## config.mk

```make
export PLATFORM = asap7
export DESIGN_NAME = fetch_queue
export DESIGN_NICKNAME = d
export VERILOG_FILES = /design/src/rtl/fetch_queue_pkg.sv /design/src/rtl/fetch_queue_ram.sv /design/src/rtl/fetch_queue.sv
export SDC_FILE = /design/constraint.sdc
export NUM_CORES = 1
export LEC_CHECK = 0
export BUFFER_PORTS_ARGS = -buffer_cell BUFx2_ASAP7_75t_R
export CORE_ASPECT_RATIO = 1.5
export CORE_UTILIZATION = 33
export CORNER = TC
export CTS_CLUSTER_DIAMETER = 5
export DETAILED_ROUTE_END_ITERATION = 10
export GPL_ROUTABILITY_DRIVEN = 0
export PLACE_DENSITY = 0.62
export SLEW_MARGIN = 20
export SYNTH_ARGS = -nofsm -noshare
export SYNTH_HDL_FRONTEND = slang
export SYNTH_SLANG_ARGS = --single-unit
```

## constraint.sdc

```tcl
# times in ps, capacitances in fF
create_clock -name i_clk -period 1070 [get_ports i_clk]
set_clock_uncertainty 20 [all_clocks]
set_input_delay 321 -clock i_clk [delete_from_list [all_inputs] [get_ports i_clk]]
set_output_delay 321 -clock i_clk [all_outputs]
set_load 1 [all_outputs]
```

## src/rtl/fetch_queue_pkg.sv

```systemverilog
// Shared types and constants for the dual-issue instruction fetch queue.
package fetch_queue_pkg;

    typedef struct packed {
        logic [31:0] pc;
        logic [31:0] inst;
    } fetch_entry_t;

    localparam int          FQ_DEPTH     = 8;
    localparam logic [31:0] PC_RESET_VEC = 32'h0000_3000;

    // Number of slots in the valid prefix of a 2-bit slot mask: 00->0, x1->1 or 2, 10->0.
    function automatic logic [1:0] prefix_count(input logic [1:0] v);
        logic [1:0] n;
        n = 2'd0;
        if (v[0]) begin
            n = v[1] ? 2'd2 : 2'd1;
        end
        return n;
    endfunction

endpackage

```

## src/rtl/fetch_queue_ram.sv

```systemverilog
// Fetch queue storage: DEPTH entries, two write ports, two asynchronous read ports.
// Contents are not reset; validity is tracked by the pointer logic in fetch_queue.
module fetch_queue_ram
    import fetch_queue_pkg::*;
#(
    parameter int DEPTH = FQ_DEPTH
) (
    input  logic                       i_clk,
    input  logic                       i_we0,
    input  logic [$clog2(DEPTH)-1:0]   i_waddr0,
    input  fetch_entry_t               i_wdata0,
    input  logic                       i_we1,
    input  logic [$clog2(DEPTH)-1:0]   i_waddr1,
    input  fetch_entry_t               i_wdata1,
    input  logic [$clog2(DEPTH)-1:0]   i_raddr0,
    input  logic [$clog2(DEPTH)-1:0]   i_raddr1,
    output fetch_entry_t               o_rdata0,
    output fetch_entry_t               o_rdata1
);

    fetch_entry_t r_mem [DEPTH];

    // Both write ports target distinct consecutive addresses, so no port priority is needed.
    always_ff @(posedge i_clk) begin
        if (i_we0) begin
            r_mem[i_waddr0] <= i_wdata0;
        end
        if (i_we1) begin
            r_mem[i_waddr1] <= i_wdata1;
        end
    end

    assign o_rdata0 = r_mem[i_raddr0];
    assign o_rdata1 = r_mem[i_raddr1];

endmodule

```

## src/rtl/fetch_queue.sv

```systemverilog
// Instruction fetch queue between the PC register and decode.
// Accepts up to two instructions per cycle, presents the two oldest to decode,
// and raises o_in_ready only when a full fetch pair can be absorbed.
// Optional build macro FETCHQ_PERF_EN adds the o_stall_cycles counter.
module fetch_queue
    import fetch_queue_pkg::*;
#(
    parameter int              DEPTH    = FQ_DEPTH,
    parameter int              WIDTH    = 32,
    parameter logic [WIDTH-1:0] PC_RESET = PC_RESET_VEC
) (
    input  logic                       i_clk,
    input  logic                       i_rst_n,
    input  logic                       i_flush,
    input  logic [1:0]                 i_in_valid,
    input  logic [WIDTH-1:0]           i_in_inst0,
    input  logic [WIDTH-1:0]           i_in_inst1,
    input  logic [WIDTH-1:0]           i_in_pc,
    output logic                       o_in_ready,
    output logic [1:0]                 o_out_valid,
    output logic [WIDTH-1:0]           o_out_inst0,
    output logic [WIDTH-1:0]           o_out_inst1,
    output logic [WIDTH-1:0]           o_out_pc0,
    output logic [WIDTH-1:0]           o_out_pc1,
    input  logic [1:0]                 i_out_take,
    output logic [$clog2(DEPTH):0]     o_count
`ifdef FETCHQ_PERF_EN
    ,
    output logic [31:0]                o_stall_cycles
`endif
);

    localparam int AW = $clog2(DEPTH);
    localparam int CW = AW + 1;

    logic [AW-1:0]  r_head;
    logic [AW-1:0]  r_tail;
    logic [CW-1:0]  r_count;

    logic           w_in_ready;
    logic [1:0]     w_out_valid;
    logic [1:0]     w_wr_cnt;
    logic [1:0]     w_rd_cnt;
    logic           w_we0;
    logic           w_we1;
    fetch_entry_t   w_wdata0;
    fetch_entry_t   w_wdata1;
    fetch_entry_t   w_rdata0;
    fetch_entry_t   w_rdata1;
    logic [AW-1:0]  w_head_next;
    logic [AW-1:0]  w_tail_next;
    logic [CW-1:0]  w_count_next;

    // Ready is a function of registered occupancy only, so decode never reaches fetch combinationally.
    assign w_in_ready  = (r_count <= CW'(DEPTH - 2));
    assign w_out_valid = {(r_count >= CW'(2)), (r_count >= CW'(1))};

    // Illegal In_Valid=10 collapses to zero writes; Out_Take is trimmed to its valid prefix.
    assign w_wr_cnt = w_in_ready ? prefix_count(i_in_valid) : 2'd0;
    assign w_rd_cnt = prefix_count(i_out_take & w_out_valid);

    assign w_we0 = !i_flush && (w_wr_cnt != 2'd0);
    assign w_we1 = !i_flush && (w_wr_cnt == 2'd2);

    assign w_wdata0 = '{pc: i_in_pc, inst: i_in_inst0};
    assign w_wdata1 = '{pc: i_in_pc + WIDTH'(4), inst: i_in_inst1};

    fetch_queue_ram #(
        .DEPTH (DEPTH)
    ) u_ram (
        .i_clk    (i_clk),
        .i_we0    (w_we0),
        .i_waddr0 (r_tail),
        .i_wdata0 (w_wdata0),
        .i_we1    (w_we1),
        .i_waddr1 (r_tail + AW'(1)),
        .i_wdata1 (w_wdata1),
        .i_raddr0 (r_head),
        .i_raddr1 (r_head + AW'(1)),
        .o_rdata0 (w_rdata0),
        .o_rdata1 (w_rdata1)
    );

    // Next pointer/occupancy: flush wins over any same-cycle read or write.
    always_comb begin
        w_head_next  = r_head;
        w_tail_next  = r_tail;
        w_count_next = r_count;
        if (i_flush) begin
            w_head_next  = '0;
            w_tail_next  = '0;
            w_count_next = '0;
        end else begin
            w_head_next  = r_head + AW'(w_rd_cnt);
            w_tail_next  = r_tail + AW'(w_wr_cnt);
            w_count_next = r_count + CW'(w_wr_cnt) - CW'(w_rd_cnt);
        end
    end

    // Pointer and occupancy registers.
    always_ff @(posedge i_clk or negedge i_rst_n) begin
        if (!i_rst_n) begin
            r_head  <= '0;
            r_tail  <= '0;
            r_count <= '0;
        end else begin
            r_head  <= w_head_next;
            r_tail  <= w_tail_next;
            r_count <= w_count_next;
        end
    end

    // Head entries go straight to decode; empty slots show 0 / the reset PC.
    always_comb begin
        o_out_inst0 = '0;
        o_out_inst1 = '0;
        o_out_pc0   = PC_RESET;
        o_out_pc1   = PC_RESET;
        if (w_out_valid[0]) begin
            o_out_inst0 = w_rdata0.inst;
            o_out_pc0   = w_rdata0.pc;
        end
        if (w_out_valid[1]) begin
            o_out_inst1 = w_rdata1.inst;
            o_out_pc1   = w_rdata1.pc;
        end
    end

    assign o_in_ready  = w_in_ready;
    assign o_out_valid = w_out_valid;
    assign o_count     = r_count;

`ifdef FETCHQ_PERF_EN
    logic [31:0] r_stall_cycles;

    // Counts cycles where fetch had work but the queue could not take it; survives flush.
    always_ff @(posedge i_clk or negedge i_rst_n) begin
        if (!i_rst_n) begin
            r_stall_cycles <= '0;
        end else if (i_in_valid[0] && !w_in_ready && !i_flush && (r_stall_cycles != 32'hFFFF_FFFF)) begin
            r_stall_cycles <= r_stall_cycles + 32'd1;
        end
    end

    assign o_stall_cycles = r_stall_cycles;
`endif

`ifndef SYNTHESIS
    a_in_valid_legal : assert property (@(posedge i_clk) disable iff (!i_rst_n)
        i_in_valid != 2'b10);
    a_out_take_legal : assert property (@(posedge i_clk) disable iff (!i_rst_n)
        (i_out_take != 2'b10) && ((i_out_take & ~w_out_valid) == 2'b00));
    a_count_bound    : assert property (@(posedge i_clk) disable iff (!i_rst_n)
        r_count <= CW'(DEPTH));
`endif

endmodule

```

* Word-level counts from Yosys, hierarchy flattened *
Memory sizes are Yosys's and may differ from the RTL's.
Cells that the tools add are included.
W data, S select, Z words.

cells by class
  divide/modulo/power cells = 0
  add/subtract/negate cells = 7
  bitwise logic cells = 1
  reduce and logical (&&, ||, !) cells = 4
  shift-type cells = 0
  equal/unequal tests = 1
  multiply operators = 0
  muxes and demuxes = 16
  order comparisons = 3

operators by type and width
  operator                 number
  $mux W32                 4
  $add A32 B3 Y32 const B  1
  $mux W2                  5
  $add A3 B1 Y3 const B    2
  $add A3 B2 Y3            2
  $mux W3                  2
  $add A4 B2 Y4            1
  $ge A4 B1 Y1 const B     1
  $ge A4 B2 Y1 const B     1
  $le A4 B3 Y1 const B     1
  $mux W1                  4
  $mux W4                  1
  $sub A4 B2 Y4            1
  $and A2 B2 Y2            1
  $eq A2 B2 Y1 const B     1
  $logic_and A1 B1 Y1      2
  $reduce_bool A2 Y1       1
  $logic_not A1 Y1         1

storage, ports and cells
  output and inout bits = 135
  RAM bits = 512
  ROM bits = 0
  memories kept = 1
  latch bits = 0
  bits in registers = 10

memory list
  memory       words  bits a word  rd ports  clocked after Yosys merged registers in  write ports  line                   text
  u_ram.r_mem  8      64           2         0                                        2            fetch_queue_ram.sv:21  fetch_entry_t r_mem [DEPTH];

* Longest topological paths before layout *
Gate-level depths: netlist (run 1).

  word-level depth = 7
  depth in mapped cells = 12
  mapped depth without buffers = 10

* Hierarchy *
Synthesis (run 1) repeated with hierarchy kept, for this count alone.

unflattened totals
  cells, all modules = 4910
  area total of the unflattened synthesis = 569.626 um2

by module, submodules not included
  module           area each (um2)  instances  cells each
  fetch_queue_ram  537.390          1          4617
  fetch_queue      32.236           1          293

* Worst setup path after synthesis (run 1) *
Ideal clock, no wire load.

  path type = input port to flip-flop
  from = in i_in_valid[1]
  to = reg r_count[2], in the netlist o_count[2]
  buffers on the path = 3
  arrival time = 603.6 ps
  required time = 1023.7 ps
  setup slack = 420.1 ps
  stages on the path = 8
  path through = BUFx3 -> BUFx2 -> BUFx2 -> AND2x2 -> FAx1 -> FAx1 -> FAx1 -> NOR2x1

on the way
  cells in the longest elaborated chain, start to end = 6

ends and longest elaborated chain
  what                    line                   text
  start: declaration      fetch_queue.sv:15      input logic [1:0] i_in_valid,
  $mux W2                 fetch_queue_pkg.sv:17  n = v[1] ? 2'd2 : 2'd1;
  $mux W2                 fetch_queue_pkg.sv:16  if (v[0]) begin
  $mux W2                 fetch_queue.sv:59      assign w_wr_cnt = w_in_ready ? prefix_count(i_in_valid) : 2'd0;
  $add A4 B2 Y4           fetch_queue.sv:96      w_count_next = r_count + CW'(w_wr_cnt) - CW'(w_rd_cnt);
  $sub A4 B2 Y4           fetch_queue.sv:96
  $mux W4                 fetch_queue.sv:89      if (i_flush) begin
  via w_count_next[2]     fetch_queue.sv:52      logic [CW-1:0] w_count_next;
  end signal: assignment  fetch_queue.sv:109     r_count <= w_count_next;
  end: declaration        fetch_queue.sv:38      logic [CW-1:0] r_count;

The timed path passes the listed nets, and every way through them passes these cells.

* Worst setup path in the final report (run 1) *
  from = reg r_head[1]
  to = out o_out_pc1[31]

on the way
  cells in the longest elaborated chain, start to end = 3

ends and longest elaborated chain
  what                      line                text
  start: declaration        fetch_queue.sv:36   logic [AW-1:0] r_head;
  start signal: assignment  fetch_queue.sv:107  r_head <= w_head_next;
  $add A3 B1 Y3             fetch_queue.sv:79   .i_raddr1 (r_head + AW'(1)),
  $mem_v2 Z8 W64            --
  $mux W32                  fetch_queue.sv:123  if (w_out_valid[1]) begin
  end: declaration          fetch_queue.sv:24   output logic [WIDTH-1:0] o_out_pc1,

No other way between the ends.

==> results of run 1 <==
==> critical path: cells and delay by family, from the launching register on <==
| kind | cells | cell delay (ps) |
|---|---|---|
| buffers and inverters | 2 | 118 |
| AO/OA/AOI/OAI | 1 | 63 |
| AND/OR/NAND/NOR | 3 | 194 |
| flip-flops | 1 | 131 |
==> how the worst min path moves through the flow <==
stage                            start            endpoint  slack (ps)  depth (start not counted)
detailed placement  u_ram.r_mem[2][33]  u_ram.r_mem[2][33]          38                          1
global placement    u_ram.r_mem[2][33]  u_ram.r_mem[2][33]          38                          1
global route        u_ram.r_mem[6][33]  u_ram.r_mem[6][33]          40                          1
CTS                 u_ram.r_mem[2][33]  u_ram.r_mem[2][33]          38                          1
floorplan           u_ram.r_mem[6][33]  u_ram.r_mem[6][33]          35                          1
finish              u_ram.r_mem[2][33]  u_ram.r_mem[2][33]          39                          1
==> metrics by stage <==
stage | util (%) | power [W] | instance area [µm²] | setup WS [ps] | instances
finish | 36.4 | 0.00416 | 530 | 83.7 | 4360
global route | 36.4 | 0.00427 | 530 | 79.7 | 4360
global placement | 33.4 | 0.00304 | 486 | 210 | 4221
floorplan | - | 0.00266 | 483 | 420 | 3927
detailed placement | 33.4 | 0.00304 | 486 | 207 | 4223
CTS | 36.2 | 0.00413 | 527 | 100 | 4353
==> routing by layer <==
metal	vias up	GRT usage [%]
M1	14400	-
M2	23900	28.5
M3	4546	27.1
M4	506	4.44
M5	19	3.77
M6	8	0
M7	-	0.0272
==> power groups by stage <==
stage / logic [W] / registers [W] / clock network (W)
floorplan: 0.00150 / 0.00116 / 0
global placement: 0.00185 / 0.00118 / 0
detailed placement: 0.00186 / 0.00119 / 0
CTS: 0.00187 / 0.00117 / 0.00109
global route: 0.00197 / 0.00118 / 0.00111
finish: 0.00190 / 0.00117 / 0.00109
==> cell usage in the layout, fill, tap and decap left out, types with 5 or more instances in the layout <==
master and instances:
DFFHQNx1_ASAP7_75t_R 512, AO21x1_ASAP7_75t_R 414, INVx1_ASAP7_75t_R 307, NAND2x1_ASAP7_75t_R 294
OA211x2_ASAP7_75t_R 291, AO221x1_ASAP7_75t_R 278, BUFx2_ASAP7_75t_R 240, OA21x2_ASAP7_75t_R 221
AO32x1_ASAP7_75t_R 179, NOR2x1_ASAP7_75t_R 175, AND3x1_ASAP7_75t_R 152, AND2x2_ASAP7_75t_R 146
OR3x1_ASAP7_75t_R 120, OAI22x1_ASAP7_75t_R 80, BUFx24_ASAP7_75t_R 75, AOI21x1_ASAP7_75t_R 60
OAI21x1_ASAP7_75t_R 50, BUFx3_ASAP7_75t_R 46, AOI22x1_ASAP7_75t_R 25, AO22x1_ASAP7_75t_R 25
AND4x1_ASAP7_75t_R 21, XNOR2x2_ASAP7_75t_R 17, INVx3_ASAP7_75t_R 13, BUFx16f_ASAP7_75t_R 13
OR4x1_ASAP7_75t_R 12, OR2x2_ASAP7_75t_R 11, INVx5_ASAP7_75t_R 11, BUFx6f_ASAP7_75t_R 11
BUFx10_ASAP7_75t_R 10, DFFASRHQNx1_ASAP7_75t_R 10, TIEHIx1_ASAP7_75t_R 10, XOR2x2_ASAP7_75t_R 9
OA22x2_ASAP7_75t_R 8, AOI211x1_ASAP7_75t_R 8, AO222x2_ASAP7_75t_R 8, INVx6_ASAP7_75t_R 6
NAND3x1_ASAP7_75t_R 5, AND5x1_ASAP7_75t_R 5
==> logic make-up (layout without fill, tap and decap cells) <==
logic type / count (synthesis) / count (layout) / share of synthesized area (%)
compound gates: 1654 / 1654 / 39.4
xor+xnor: 26 / 26 / 0.863
fa+ha+maj: 4 / 4 / 0.154
buf+inv: 750 / 750 / 9.92
flops: 522 / 522 / 31.7
other cells: 1 / 10 / 0.00906
simple gates: 961 / 961 / 17.9
==> Yosys cell counts, drive strengths merged <==
master,number
OA211,291
OAI21,50
AOI211,8
AO32,179
AO21,417
DFFASRHQN,10
INV,314
NOR3,2
AOI21,60
AOI22,25
FA,3
OA222,2
OR2,11
AND4,22
AO221,278
OR3,121
OA22,8
AO22,25
OAI22,80
OR5,3
MAJ,1
XNOR2,17
OA21,221
NAND2,297
AND5,8
AOI221,2
NOR2,175
AO222,8
NAND3,5
TIEHI,1
OR4,12
XOR2,9
AND3,155
DFFHQN,512
BUF,436
AND2,150
==> layout make-up <==
class	count	area [µm²]
Clock buffer	92	35.4
Clock inverter	38	5.66
Fill cell	6892	925
Inverter	314	13.9
Multi-Input combinational cell	2645	282
Sequential cell	522	153
Tap cell	433	12.6
Tie cell	10	0.437
Timing Repair Buffer	306	27.1
==> flip-flops by register name, indices dropped and copies added, names as in the netlist <==
| name | flops |
|---|---|
| u_ram.r_mem | 512 |
| r_tail | 3 |
| o_count | 4 |
| r_head | 3 |
==> tab_implementation.tex, run 1 <==
\begin{tabular}{lr}
\hline
Metric & Value \\
\hline
\multicolumn{2}{l}{\textbf{Run status}} \\
Status & complete, no violations \\
\multicolumn{2}{l}{\textbf{Route}} \\
M3 wire length & 9.04 mm \\
Routed M2 length & between 5 and 6 mm \\
Final Routed Wirelength & 18.6 mm \\
Antenna violation net count after detailed routing & 0 \\
Avg WL per Cell & 4.27 µm \\
Via count of the routed design & around 43000 \\
Total iterations of the first detailed-routing run & 5 \\
Routed length on M4 & 2.94 mm \\
Top metal layer carrying routed signals & M7 \\
Average vias per placed instance & 9.93 \\
\# DRC & 0 \\
Initial DRC Count & 1718 \\
\multicolumn{2}{l}{\textbf{Floorplan}} \\
Core region area & 1460 µm² \\
Die Y & 48.9 µm \\
Num ports & approximately 240 \\
Die Width & 33.2 µm \\
Num rows & $\sim$170 \\
Die Area & 1620 µm² \\
Initial cell density of the core & 33.2\% \\
\multicolumn{2}{l}{\textbf{Worst setup path}} \\
Nature of the critical path endpoint & primary output \\
Max stage delay on crit path & $\sim$140 ps \\
Logic depth of the worst register-to-register path & 7 \\
End point of the critical path & o\_out\_pc1[31] \\
Kind of critical path & reg2out \\
List of cells traversed by the critical path & BUFx3 > NOR2x1 > AO221x1 > NAND2x1 > AND3x1 > BUFx2 \\
Type of element launching the critical path & flop \\
Slack of the worst reg-to-reg path & 466 ps \\
Worst setup path startpoint & r\_head[1] \\
Worst Path Required & 729 ps \\
Worst path slowest cell & NOR2x1\_ASAP7\_75t\_R \\
Reg-to-Reg Start & r\_tail[0] \\
Critical path peak fanout & 61 \\
Data arrival time of the worst path & 645 ps \\
End of the worst register-to-register path & u\_ram.r\_mem[0][39] \\
\multicolumn{2}{l}{\textbf{Clock network}} \\
Total number of H-tree levels & 3 \\
Postcts setup bufs & 0 \\
Insertion delay to the later sink of the worst-skew pair & 93 ps \\
Largest buffer count on any clock path & 3 \\
Clock-pin transition on the worst setup and hold timing paths & between 10 and 15 ps \\
Clock root buffer & BUFx16f\_ASAP7\_75t\_R \\
Count of clock tree sinks & about 520 \\
Cts repair resizes & 0 \\
Hold buffer count at CTS & 0 \\
Clock tree from TritonCTS & done \\
Number of CTS-inserted buffers & 71 \\
\multicolumn{2}{l}{\textbf{STA}} \\
Setup repair after global routing missed its margin & false \\
Final hold violations & 0 \\
Count of endpoints failing setup in the final report & 0 \\
Tightest Pin Transition & 258 ps \\
Share of the clock period used by the worst path after layout & about 90\% \\
Final setup TNS & 0 ps \\
Max transition margin & 19.4\% \\
Final worst path period need & between 900 and 1000 ps \\
Hold Worst Slack & between 30 and 40 ps \\
Top achievable clock speed & 1010 MHz \\
Slew Viols, Final & 0 \\
\multicolumn{2}{l}{\textbf{GRT}} \\
Via count of the first global-routing pass & 35900 \\
First-pass GRT wire length & 25.2 mm \\
Largest net degree at the start of global routing & 179 \\
Aggregate global-route resource usage & 13.1\% \\
Gr ovfl total & 0 \\
\multicolumn{2}{l}{\textbf{Finish}} \\
Final net count & approximately 4000 \\
Fraction of layout cells with a size suffix above 1 & 29.9\% \\
Synth-to-layout area growth & 9.76\% \\
Count of antenna diodes in the layout & 0 \\
\multicolumn{2}{l}{\textbf{Flow run}} \\
Max-Cap Viols & 0 \\
\multicolumn{2}{l}{\textbf{Synth}} \\
Syn Inst Count & 3918 \\
Post-synthesis area per instance & approximately 0.12 µm² \\
Mapped Area & 483 µm² \\
Post-synthesis cell type with the largest combined area & DFFHQNx1\_ASAP7\_75t\_R \\
Count of cell types in the netlist & 49 \\
Synth top area cells & DFFHQNx1\_ASAP7\_75t\_R 31\%, AO221x1\_ASAP7\_75t\_R 8.4\%, AO21x1\_ASAP7\_75t\_R 7.5\% \\
Top-area cell type share of the netlist area & 30.9\% \\
Part of the Yosys area used for sequential elements & a little under a third \\
Number of flip-flops and latches in the synthesized netlist & 522 \\
Yosys warnings & 1 \\
\multicolumn{2}{l}{\textbf{Power and ir drop}} \\
Portion of total power attributed to the clock network & between 20\% and 30\% \\
Comb pwr share & around 46\% \\
Leakage & 479 nW \\
Switching power of the nets & 0.00142 W \\
Power per unit of standard cell area & 7850 nW/µm² \\
Internal & 0.00274 W \\
Register share of total power & 28.1\% \\
Peak supply drop & 2570 µV \\
Sw frac & 34.0\% \\
\multicolumn{2}{l}{\textbf{Place}} \\
IO Port Bufs & 237 \\
Detailed placement HPWL & 10.9 mm \\
\multicolumn{2}{l}{\textbf{Hold path}} \\
Worst min-delay path class & reg2reg \\
\hline
\end{tabular}
(Power assumes the default switching activity.)
==> run 2: changes to the inputs <==
--- a/config.mk
+++ b/config.mk
@@ -6,13 +6,15 @@
 export NUM_CORES = 1
 export LEC_CHECK = 0
 export BUFFER_PORTS_ARGS = -buffer_cell BUFx2_ASAP7_75t_R
+export CELL_PAD_IN_SITES_DETAIL_PLACEMENT = 0
+export CELL_PAD_IN_SITES_GLOBAL_PLACEMENT = 1
 export CORE_ASPECT_RATIO = 1.5
-export CORE_UTILIZATION = 33
+export CORE_UTILIZATION = 30
 export CORNER = TC
 export CTS_CLUSTER_DIAMETER = 5
 export DETAILED_ROUTE_END_ITERATION = 10
 export GPL_ROUTABILITY_DRIVEN = 0
-export PLACE_DENSITY = 0.62
+export PLACE_DENSITY = 0.67
 export SLEW_MARGIN = 20
 export SYNTH_ARGS = -nofsm -noshare
 export SYNTH_HDL_FRONTEND = slang
==> run 2 against run 1 <==
Combinational power is essentially flat. Sequential share of layout area shrank 0.84 points. Highest routed layer unchanged. Count of clock-buffer cells in the layout grew 41. Power grew 8.8%. Die area grew 9.5%. Final cell count grew 1.5%. Sequential power is essentially flat. Worst hold slack lost 1.2 ps. Core utilization shrank 2.3 points. Flip-flop and latch count is the same. Maximum frequency shrank 5.2%. Register-to-register slack lost 16 ps.
==> tab_implementation.tex, run 2 (synthesized netlist as in run 1, its figures left out) <==
\begin{tabular}{lr}
\hline
Metric & Value \\
\hline
\multicolumn{2}{l}{\textbf{Place}} \\
IO Port Bufs & 237 (unchanged) \\
Pre-CTS setup slack & 251 ps (was 207 ps) \\
Detailed placement HPWL & 11.3 mm (was 10.9 mm) \\
\multicolumn{2}{l}{\textbf{Route}} \\
Average vias per placed instance & 9.86 (was 9.93) \\
Antenna violation net count after detailed routing & 0 (unchanged) \\
M3 wire length & 9.47 mm (was 9.04 mm) \\
\# DRC & 0 (unchanged) \\
Initial DRC Count & 1726 (was 1718) \\
Routed M2 length & 6.56 mm (was 5.87 mm) \\
Total iterations of the first detailed-routing run & 5 (unchanged) \\
Final Routed Wirelength & 19.7 mm (was 18.6 mm) \\
Avg WL per Cell & 4.45 µm (was 4.27 µm) \\
Via count of the routed design & 43600 (was 43300) \\
Routed length on M4 & 2.78 mm (was 2.94 mm) \\
\multicolumn{2}{l}{\textbf{Worst setup path}} \\
Cell class contributing the biggest share of worst-path delay & buffers and inverters (was simple AND/OR/NAND/NOR gates) \\
Critical path peak fanout & 116 (was 61) \\
WP buf/inv & 4 (was 2) \\
Worst Path Required & 729 ps (about the same) \\
Slack of the worst reg-to-reg path & 450 ps (was 466 ps) \\
Kind of critical path & reg2out (unchanged) \\
Logic depth of the worst register-to-register path & 10 (was 7) \\
Max stage delay on crit path & 90 ps (was 144 ps) \\
Worst path slowest cell & NAND2x1\_ASAP7\_75t\_R (was NOR2x1\_ASAP7\_75t\_R) \\
Worst path depth & 8 (was 6) \\
Data arrival time of the worst path & 699 ps (was 645 ps) \\
Nature of the critical path endpoint & primary output (unchanged) \\
List of cells traversed by the critical path & BUFx6f > BUFx10 > NAND2x1 > BUFx6f > OAI22x1 > OR3x1 > OA211x2 > BUFx2 (was BUFx3 > NOR2x1 > AO221x1 > NAND2x1 > AND3x1 > BUFx2) \\
Cell with the most instances on the worst path & BUFx6f\_ASAP7\_75t\_R \\
Reg-to-Reg Start & o\_count[3] (was r\_tail[0]) \\
Type of element launching the critical path & flop (unchanged) \\
End point of the critical path & o\_out\_pc0[23] (was o\_out\_pc1[31]) \\
End of the worst register-to-register path & o\_count[2] (was u\_ram.r\_mem[0][39]) \\
Worst setup path startpoint & r\_head[1] (unchanged) \\
\multicolumn{2}{l}{\textbf{Clock network}} \\
Clock root buffer & BUFx16f\_ASAP7\_75t\_R (unchanged) \\
Postcts setup bufs & 0 (unchanged) \\
Clock tree from TritonCTS & done (unchanged) \\
Cts repair resizes & 0 (unchanged) \\
Hold buffer count at CTS & 0 (unchanged) \\
Clock-pin transition on the worst setup and hold timing paths & 13 ps (was 12 ps) \\
Count of clock tree sinks & 522 (unchanged) \\
Number of CTS-inserted buffers & 92 (was 71) \\
Insertion delay to the later sink of the worst-skew pair & 97 ps (was 93 ps) \\
Total number of H-tree levels & 3 (unchanged) \\
Largest buffer count on any clock path & 3 (unchanged) \\
\multicolumn{2}{l}{\textbf{Hold path}} \\
Startpoint of the lowest-slack hold path & u\_ram.r\_mem[6][33] (was u\_ram.r\_mem[2][33]) \\
Worst min-delay path class & reg2reg (unchanged) \\
\multicolumn{2}{l}{\textbf{Floorplan}} \\
Num ports & 238 (unchanged) \\
Num rows & 181 (was 173) \\
Initial cell density of the core & 30.2\% (was 33.2\%) \\
Core region area & 1600 µm² (was 1460 µm²) \\
Die Y & 51.1 µm (was 48.9 µm) \\
Die Area & 1780 µm² (was 1620 µm²) \\
Die Width & 34.8 µm (was 33.2 µm) \\
\multicolumn{2}{l}{\textbf{STA}} \\
Max transition margin & 4.82\% (was 19.4\%) \\
Setup ws final & 29.7 ps (was 83.7 ps) \\
Final worst path period need & 1040 ps (was 986 ps) \\
Share of the clock period used by the worst path after layout & 97.2\% (was 92.2\%) \\
Top achievable clock speed & 961 MHz (was 1010 MHz) \\
Final setup TNS & 0 ps (unchanged) \\
Tightest Pin Transition & 305 ps (was 258 ps) \\
Slew Viols, Final & 0 (unchanged) \\
Setup repair after global routing missed its margin & false (unchanged) \\
Count of endpoints failing setup in the final report & 0 (unchanged) \\
Final hold violations & 0 (unchanged) \\
\multicolumn{2}{l}{\textbf{Finish}} \\
Final net count & 3998 (was 3976) \\
Commonest non-fill, non-tap cells in the layout & 512 x DFFHQNx1\_ASAP7\_75t\_R, 414 x AO21x1\_ASAP7\_75t\_R, 307 x INVx1\_ASAP7\_75t\_R, 294 x NAND2x1\_ASAP7\_75t\_R, 291 x OA211x2\_ASAP7\_75t\_R (unchanged) \\
Flip-flop count of the largest register, all copies and words added & 512 (unchanged) \\
Most common library cell in the layout ignoring fill and taps & DFFHQNx1\_ASAP7\_75t\_R (unchanged) \\
Register with the most flip-flops & u\_ram.r\_mem (unchanged) \\
Synth-to-layout area growth & 13.0\% (was 9.76\%) \\
Area of the multi-input gates & 282 µm² (unchanged) \\
Filler Cells Inserted & 7370 (was 6892) \\
Fraction of layout cells with a size suffix above 1 & 30.7\% (was 29.9\%) \\
FF+latch area & 153 µm² (unchanged) \\
Count of antenna diodes in the layout & 0 (unchanged) \\
\multicolumn{2}{l}{\textbf{Power and ir drop}} \\
Leakage & 503 nW (was 479 nW) \\
Peak supply drop & 2960 µV (was 2570 µV) \\
Power per unit of standard cell area & 8290 nW/µm² (was 7850 nW/µm²) \\
\multicolumn{2}{l}{\textbf{GRT}} \\
Aggregate global-route resource usage & 12.8\% (was 13.1\%) \\
Via count of the first global-routing pass & 36300 (was 35900) \\
First-pass GRT wire length & 26.4 mm (was 25.2 mm) \\
Largest net degree at the start of global routing & 165 (was 179) \\
Gr ovfl total & 0 (unchanged) \\
\multicolumn{2}{l}{\textbf{Flow run}} \\
Max-Cap Viols & 0 (unchanged) \\
\multicolumn{2}{l}{\textbf{Run status}} \\
Status & complete, no violations (unchanged) \\
\hline
\end{tabular}
-- run 2: where the power goes --
group	switching, W	internal [W]
sequential	0.000170	0.00100
clock	0.000373	0.00108
combinational	0.000927	0.000976
-- run 2: how the worst min path moves through the flow --
stage	end	depth (start not counted)
2_1_floorplan	u_ram.r_mem[6][33]	1
3_3_place_gp	u_ram.r_mem[6][33]	1
3_5_place_dp	u_ram.r_mem[6][33]	1
4_1_cts	u_ram.r_mem[6][33]	1
5_1_grt	u_ram.r_mem[6][33]	1
6_report	u_ram.r_mem[6][33]	1
-- run 2: per-layer routing --
layer / up-vias / global-route usage [%] / share of wire, %
M7: - / 0.0404 / 0.051
M6: 4 / 0 / 0.0051
M5: 12 / 3.92 / 4.5
M4: 525 / 4.25 / 14
M3: 4247 / 26.2 / 48
M2: 24400 / 27.9 / 33
M1: 14400 / - / -
-- run 2: layout make-up --
type / instances / area share, %
flip-flops and latches: 522 / 28.0
repair buffers: 307 / 4.95
well taps: 453 / 2.42
multi-input cells: 2645 / 51.6
clock inverters: 40 / 1.07
tie cells: 10 / 0.0801
inverters: 314 / 2.54
clock buffers: 133 / 9.25
-- run 2: stage by stage --
step	instance area, µm²	instances	util, %	power (W)	hold slack, ps
after floorplan	483	3927	-	0.00266	35.0
after global placement	486	4239	30.4	0.00305	37.8
after detailed placement	487	4241	30.4	0.00306	38.3
after CTS	543	4414	34.0	0.00451	38.3
after global routing	546	4424	34.1	0.00465	39.7
final	546	4424	34.1	0.00452	37.4
-- run 2: worst reg2reg max path, delay by kind of cell, from the launching register on --
kind | cells | stage delay (ps)
buffers and inverters | 2 | 168
adders and majority gates | 2 | 90
DFF | 1 | 99
AOI/OAI and AO/OA | 2 | 66
and+or+nand+nor | 4 | 159
==> run 3: changes to the inputs <==
--- a/config.mk
+++ b/config.mk
@@ -5,7 +5,8 @@
 export SDC_FILE = /design/constraint.sdc
 export NUM_CORES = 1
 export LEC_CHECK = 0
-export BUFFER_PORTS_ARGS = -buffer_cell BUFx2_ASAP7_75t_R
+export ABC_AREA = 1
+export BUFFER_PORTS_ARGS = -buffer_cell BUFx4_ASAP7_75t_R
 export CELL_PAD_IN_SITES_DETAIL_PLACEMENT = 0
 export CELL_PAD_IN_SITES_GLOBAL_PLACEMENT = 1
 export CORE_ASPECT_RATIO = 1.5
==> run 3 against run 2 <==
Cell area fell by 3.0%. Register-to-register slack worse by 12 ps. Critical endpoint is now o_out_pc1[9]. Final cell count is 2.3% lower. Wire length fell by 15%. Global-route usage fell by 1.4 points. Clock power decreased by 13%. Sequential share of layout area is 0.87 points higher. Combinational power fell by 23%. Sequential power down 9%. Via count down 9.7%. First-iteration DRC count is 24% lower.
==> tab_implementation.tex, run 3 <==
\begin{tabular}{lr}
\hline
Metric & Value \\
\hline
\multicolumn{2}{l}{\textbf{Run status}} \\
Status & complete, no violations (unchanged) \\
\multicolumn{2}{l}{\textbf{Clock network}} \\
Largest buffer count on any clock path & 3 (unchanged) \\
Count of clock tree sinks & 522 (unchanged) \\
Clock-pin transition on the worst setup and hold timing paths & 12 ps (was 13 ps) \\
Clock root buffer & BUFx16f\_ASAP7\_75t\_R (unchanged) \\
Total number of H-tree levels & 3 (unchanged) \\
Cts repair resizes & 0 (unchanged) \\
Insertion delay to the later sink of the worst-skew pair & 93 ps (was 97 ps) \\
Number of CTS-inserted buffers & 84 (was 92) \\
Hold buffer count at CTS & 0 (unchanged) \\
Clock tree from TritonCTS & done (unchanged) \\
Postcts setup bufs & 0 (unchanged) \\
\multicolumn{2}{l}{\textbf{Route}} \\
M3 wire length & 8.39 mm (was 9.47 mm) \\
Routed length on M4 & 1.96 mm (was 2.78 mm) \\
Average vias per placed instance & 9.12 (was 9.86) \\
Avg WL per Cell & 3.88 µm (was 4.45 µm) \\
\# DRC & 0 (unchanged) \\
Via count of the routed design & 39400 (was 43600) \\
Total iterations of the first detailed-routing run & 5 (unchanged) \\
Initial DRC Count & 1312 (was 1726) \\
Antenna violation net count after detailed routing & 0 (unchanged) \\
Routed M2 length & 5.93 mm (was 6.56 mm) \\
Final Routed Wirelength & 16.8 mm (was 19.7 mm) \\
\multicolumn{2}{l}{\textbf{Synth}} \\
Fraction of synthesis flops using an asynchronous set or reset pin & 1.92\% (unchanged) \\
Post-synthesis area per instance & 0.123 µm² (about the same) \\
Post-synthesis cell type with the largest combined area & DFFHQNx1\_ASAP7\_75t\_R (unchanged) \\
Dominant register cell in the synthesized netlist & DFFHQNx1\_ASAP7\_75t\_R (unchanged) \\
Yosys warnings & 1 (unchanged) \\
Synth top area cells & DFFHQNx1\_ASAP7\_75t\_R 32\%, AO221x1\_ASAP7\_75t\_R 9.6\%, AO22x1\_ASAP7\_75t\_R 9.5\% (was DFFHQNx1\_ASAP7\_75t\_R 31\%, AO221x1\_ASAP7\_75t\_R 8.4\%, AO21x1\_ASAP7\_75t\_R 7.5\%) \\
Number of flip-flops and latches in the synthesized netlist & 522 (unchanged) \\
Top-area cell type share of the netlist area & 32.3\% (was 30.9\%) \\
Synth cell count leaders & 611 x INVx1\_ASAP7\_75t\_R, 512 x DFFHQNx1\_ASAP7\_75t\_R, 400 x AO21x1\_ASAP7\_75t\_R (was 512 x DFFHQNx1\_ASAP7\_75t\_R, 416 x AO21x1\_ASAP7\_75t\_R, 369 x BUFx2\_ASAP7\_75t\_R) \\
Part of the Yosys area used for sequential elements & 33.2\% (was 31.7\%) \\
Mapped Area & 462 µm² (was 483 µm²) \\
Most frequent cell after synthesis & INVx1\_ASAP7\_75t\_R (was DFFHQNx1\_ASAP7\_75t\_R) \\
Count of cell types in the netlist & 42 (was 49) \\
Syn Inst Count & 3765 (was 3918) \\
\multicolumn{2}{l}{\textbf{Floorplan}} \\
Initial cell density of the core & 30.2\% (about the same) \\
Die Y & 50.0 µm (was 51.1 µm) \\
Num ports & 238 (unchanged) \\
Die Area & 1700 µm² (was 1780 µm²) \\
Core region area & 1530 µm² (was 1600 µm²) \\
Num rows & 177 (was 181) \\
Die Width & 34.0 µm (was 34.8 µm) \\
\multicolumn{2}{l}{\textbf{Worst setup path}} \\
Worst path slowest cell & INVx3\_ASAP7\_75t\_R (was NAND2x1\_ASAP7\_75t\_R) \\
List of cells traversed by the critical path & BUFx3 > INVx3 > AND2x2 > NOR2x1 > BUFx3 > OR3x1 > OA211x2 > BUFx4 (was BUFx6f > BUFx10 > NAND2x1 > BUFx6f > OAI22x1 > OR3x1 > OA211x2 > BUFx2) \\
Kind of critical path & reg2out (unchanged) \\
Type of element launching the critical path & flop (unchanged) \\
Worst Path Required & 729 ps (about the same) \\
Max stage delay on crit path & 100 ps (was 90 ps) \\
Data arrival time of the worst path & 616 ps (was 699 ps) \\
Nature of the critical path endpoint & primary output (unchanged) \\
Critical path peak fanout & 64 (was 116) \\
Cell with the most instances on the worst path & BUFx3\_ASAP7\_75t\_R (was BUFx6f\_ASAP7\_75t\_R) \\
\multicolumn{2}{l}{\textbf{Finish}} \\
Commonest non-fill, non-tap cells in the layout & 607 x INVx1\_ASAP7\_75t\_R, 512 x DFFHQNx1\_ASAP7\_75t\_R, 400 x AO21x1\_ASAP7\_75t\_R, 333 x AO22x1\_ASAP7\_75t\_R, 305 x AO221x1\_ASAP7\_75t\_R (was 512 x DFFHQNx1\_ASAP7\_75t\_R, 414 x AO21x1\_ASAP7\_75t\_R, 307 x INVx1\_ASAP7\_75t\_R, 294 x NAND2x1\_ASAP7\_75t\_R, 291 x OA211x2\_ASAP7\_75t\_R) \\
Fraction of layout cells with a size suffix above 1 & 23.4\% (was 30.7\%) \\
Register with the most flip-flops & u\_ram.r\_mem (unchanged) \\
Area of the multi-input gates & 254 µm² (was 282 µm²) \\
Most common library cell in the layout ignoring fill and taps & INVx1\_ASAP7\_75t\_R (was DFFHQNx1\_ASAP7\_75t\_R) \\
Fraction of the core area covered by cells at the end of the flow & 34.7\% (was 34.1\%) \\
Count of antenna diodes in the layout & 0 (unchanged) \\
Synth-to-layout area growth & 14.7\% (was 13.0\%) \\
Design Area, Final & 530 µm² (was 546 µm²) \\
Flip-flop count of the largest register, all copies and words added & 512 (unchanged) \\
FF+latch area & 153 µm² (unchanged) \\
Final net count & 3918 (was 3998) \\
Filler Cells Inserted & 7219 (was 7370) \\
\multicolumn{2}{l}{\textbf{Hold path}} \\
Worst min-delay path class & reg2reg (unchanged) \\
\multicolumn{2}{l}{\textbf{Power and ir drop}} \\
Leakage & 486 nW (was 503 nW) \\
Power per unit of standard cell area & 7120 nW/µm² (was 8290 nW/µm²) \\
Sw frac & 29.7\% (was 32.5\%) \\
Switching power of the nets & 0.00112 W (was 0.00147 W) \\
Internal & 0.00265 W (was 0.00305 W) \\
Comb pwr share & 38.7\% (was 42.0\%) \\
Register share of total power & 28.0\% (was 25.9\%) \\
Peak supply drop & 2600 µV (was 2960 µV) \\
Portion of total power attributed to the clock network & 33.3\% (was 32.1\%) \\
\multicolumn{2}{l}{\textbf{STA}} \\
Count of endpoints failing setup in the final report & 0 (unchanged) \\
Slew Viols, Final & 0 (unchanged) \\
Top achievable clock speed & 1050 MHz (was 961 MHz) \\
Final setup TNS & 0 ps (unchanged) \\
Tightest Pin Transition & 245 ps (was 305 ps) \\
Final hold violations & 0 (unchanged) \\
Final worst path period need & 957 ps (was 1040 ps) \\
Max transition margin & 23.3\% (was 4.82\%) \\
Setup repair after global routing missed its margin & false (unchanged) \\
Setup ws final & 113 ps (was 29.7 ps) \\
Share of the clock period used by the worst path after layout & 89.4\% (was 97.2\%) \\
\multicolumn{2}{l}{\textbf{Place}} \\
Pre-CTS setup slack & 210 ps (was 251 ps) \\
Detailed placement HPWL & 9.90 mm (was 11.3 mm) \\
Placement-stage cell area & 479 µm² (was 487 µm²) \\
IO Port Bufs & 237 (unchanged) \\
\multicolumn{2}{l}{\textbf{GRT}} \\
Aggregate global-route resource usage & 11.4\% (was 12.8\%) \\
Largest net degree at the start of global routing & 201 (was 165) \\
Gr ovfl total & 0 (unchanged) \\
First-pass GRT wire length & 23.0 mm (was 26.4 mm) \\
Via count of the first global-routing pass & 33300 (was 36300) \\
\multicolumn{2}{l}{\textbf{Flow run}} \\
Max-Cap Viols & 0 (unchanged) \\
\hline
\end{tabular}
-- run 3: cell count changes after synthesis, moves of 86 or more --
cell	delta
AND3x1_ASAP7_75t_R	-118
AND2x2_ASAP7_75t_R	-105
AO22x1_ASAP7_75t_R	+308
OA211x2_ASAP7_75t_R	-227
AO32x1_ASAP7_75t_R	-86
NAND2x1_ASAP7_75t_R	-147
INVx1_ASAP7_75t_R	+299
-- run 3: worst max-delay path: cells and delay by family, from the launching register on --
family	cells	cell delay, ps
flip-flops	1	54
buffers and inverters	4	267
AND/OR/NAND/NOR	3	120
AO/OA/AOI/OAI	1	45
-- run 3: logic make-up (layout without fill, tap and decap cells) --
family | count (synthesis) | count (layout) | synth area share, %
buffers and inverters | 978 | 1084 | 11.7
and+or+nand+nor | 568 | 568 | 11.5
other | 1 | 10 | 0.00948
AOI/OAI and AO/OA | 1675 | 1675 | 42.8
DFF | 522 | 522 | 33.2
xor gates and xnor gates | 18 | 18 | 0.625
adders and majority gates | 3 | 3 | 0.133
-- run 3: path summary, 6_finish.rpt --
check / start / depth (start not counted) / slack (ps) / endpoint
max: r_head[2] / 8 / 113 / o_out_pc1[9]
min: u_ram.r_mem[4][51] / 1 / 33 / u_ram.r_mem[4][51]
max reg2reg: o_count[2] / 10 / 438 / u_ram.r_mem[2][26]
min reg2reg: u_ram.r_mem[4][51] / 1 / 33 / u_ram.r_mem[4][51]
max in group asynchronous: i_rst_n / 1 / 800 / r_tail[0]
min in group asynchronous: i_rst_n / 1 / 209 / o_count[2]
-- run 3: layer usage --
metal,up-vias,share of wire [%],global-route usage [%]
M5,2,2.9,2.51
M7,-,0.012,0
M6,2,0,0
M2,22400,35,25.3
M4,345,12,2.89
M1,13600,-,-
M3,3101,50,24.3
-- run 3: stage by stage --
step | total power, W | instances | hold WS, ps
final | 0.00377 | 4323 | 33.3
after global routing | 0.00388 | 4323 | 36.5
after CTS | 0.00376 | 4314 | 33.9
after detailed placement | 0.00251 | 4160 | 33.3
after global placement | 0.00251 | 4156 | 33.3
after floorplan | 0.00213 | 3774 | 31.3
-- run 3: area by class of cell --
type | count | area share (%)
Clock buffer | 132 | 8.36
Clock inverter | 22 | 0.597
Inverter | 630 | 5.28
Multi-Input combinational cell | 2264 | 48.0
Sequential cell | 522 | 28.9
Tap cell | 443 | 2.44
Tie cell | 10 | 0.0826
Timing Repair Buffer | 300 | 6.32
-- run 3: power groups by stage --
stage               Sequential (W)  Clock (W)  Combinational (W)
global placement           0.00107          0            0.00144
global route               0.00107    0.00129            0.00153
floorplan                  0.00107          0            0.00107
detailed placement         0.00107          0            0.00144
CTS                        0.00106    0.00126            0.00144
finish                     0.00106    0.00126            0.00146
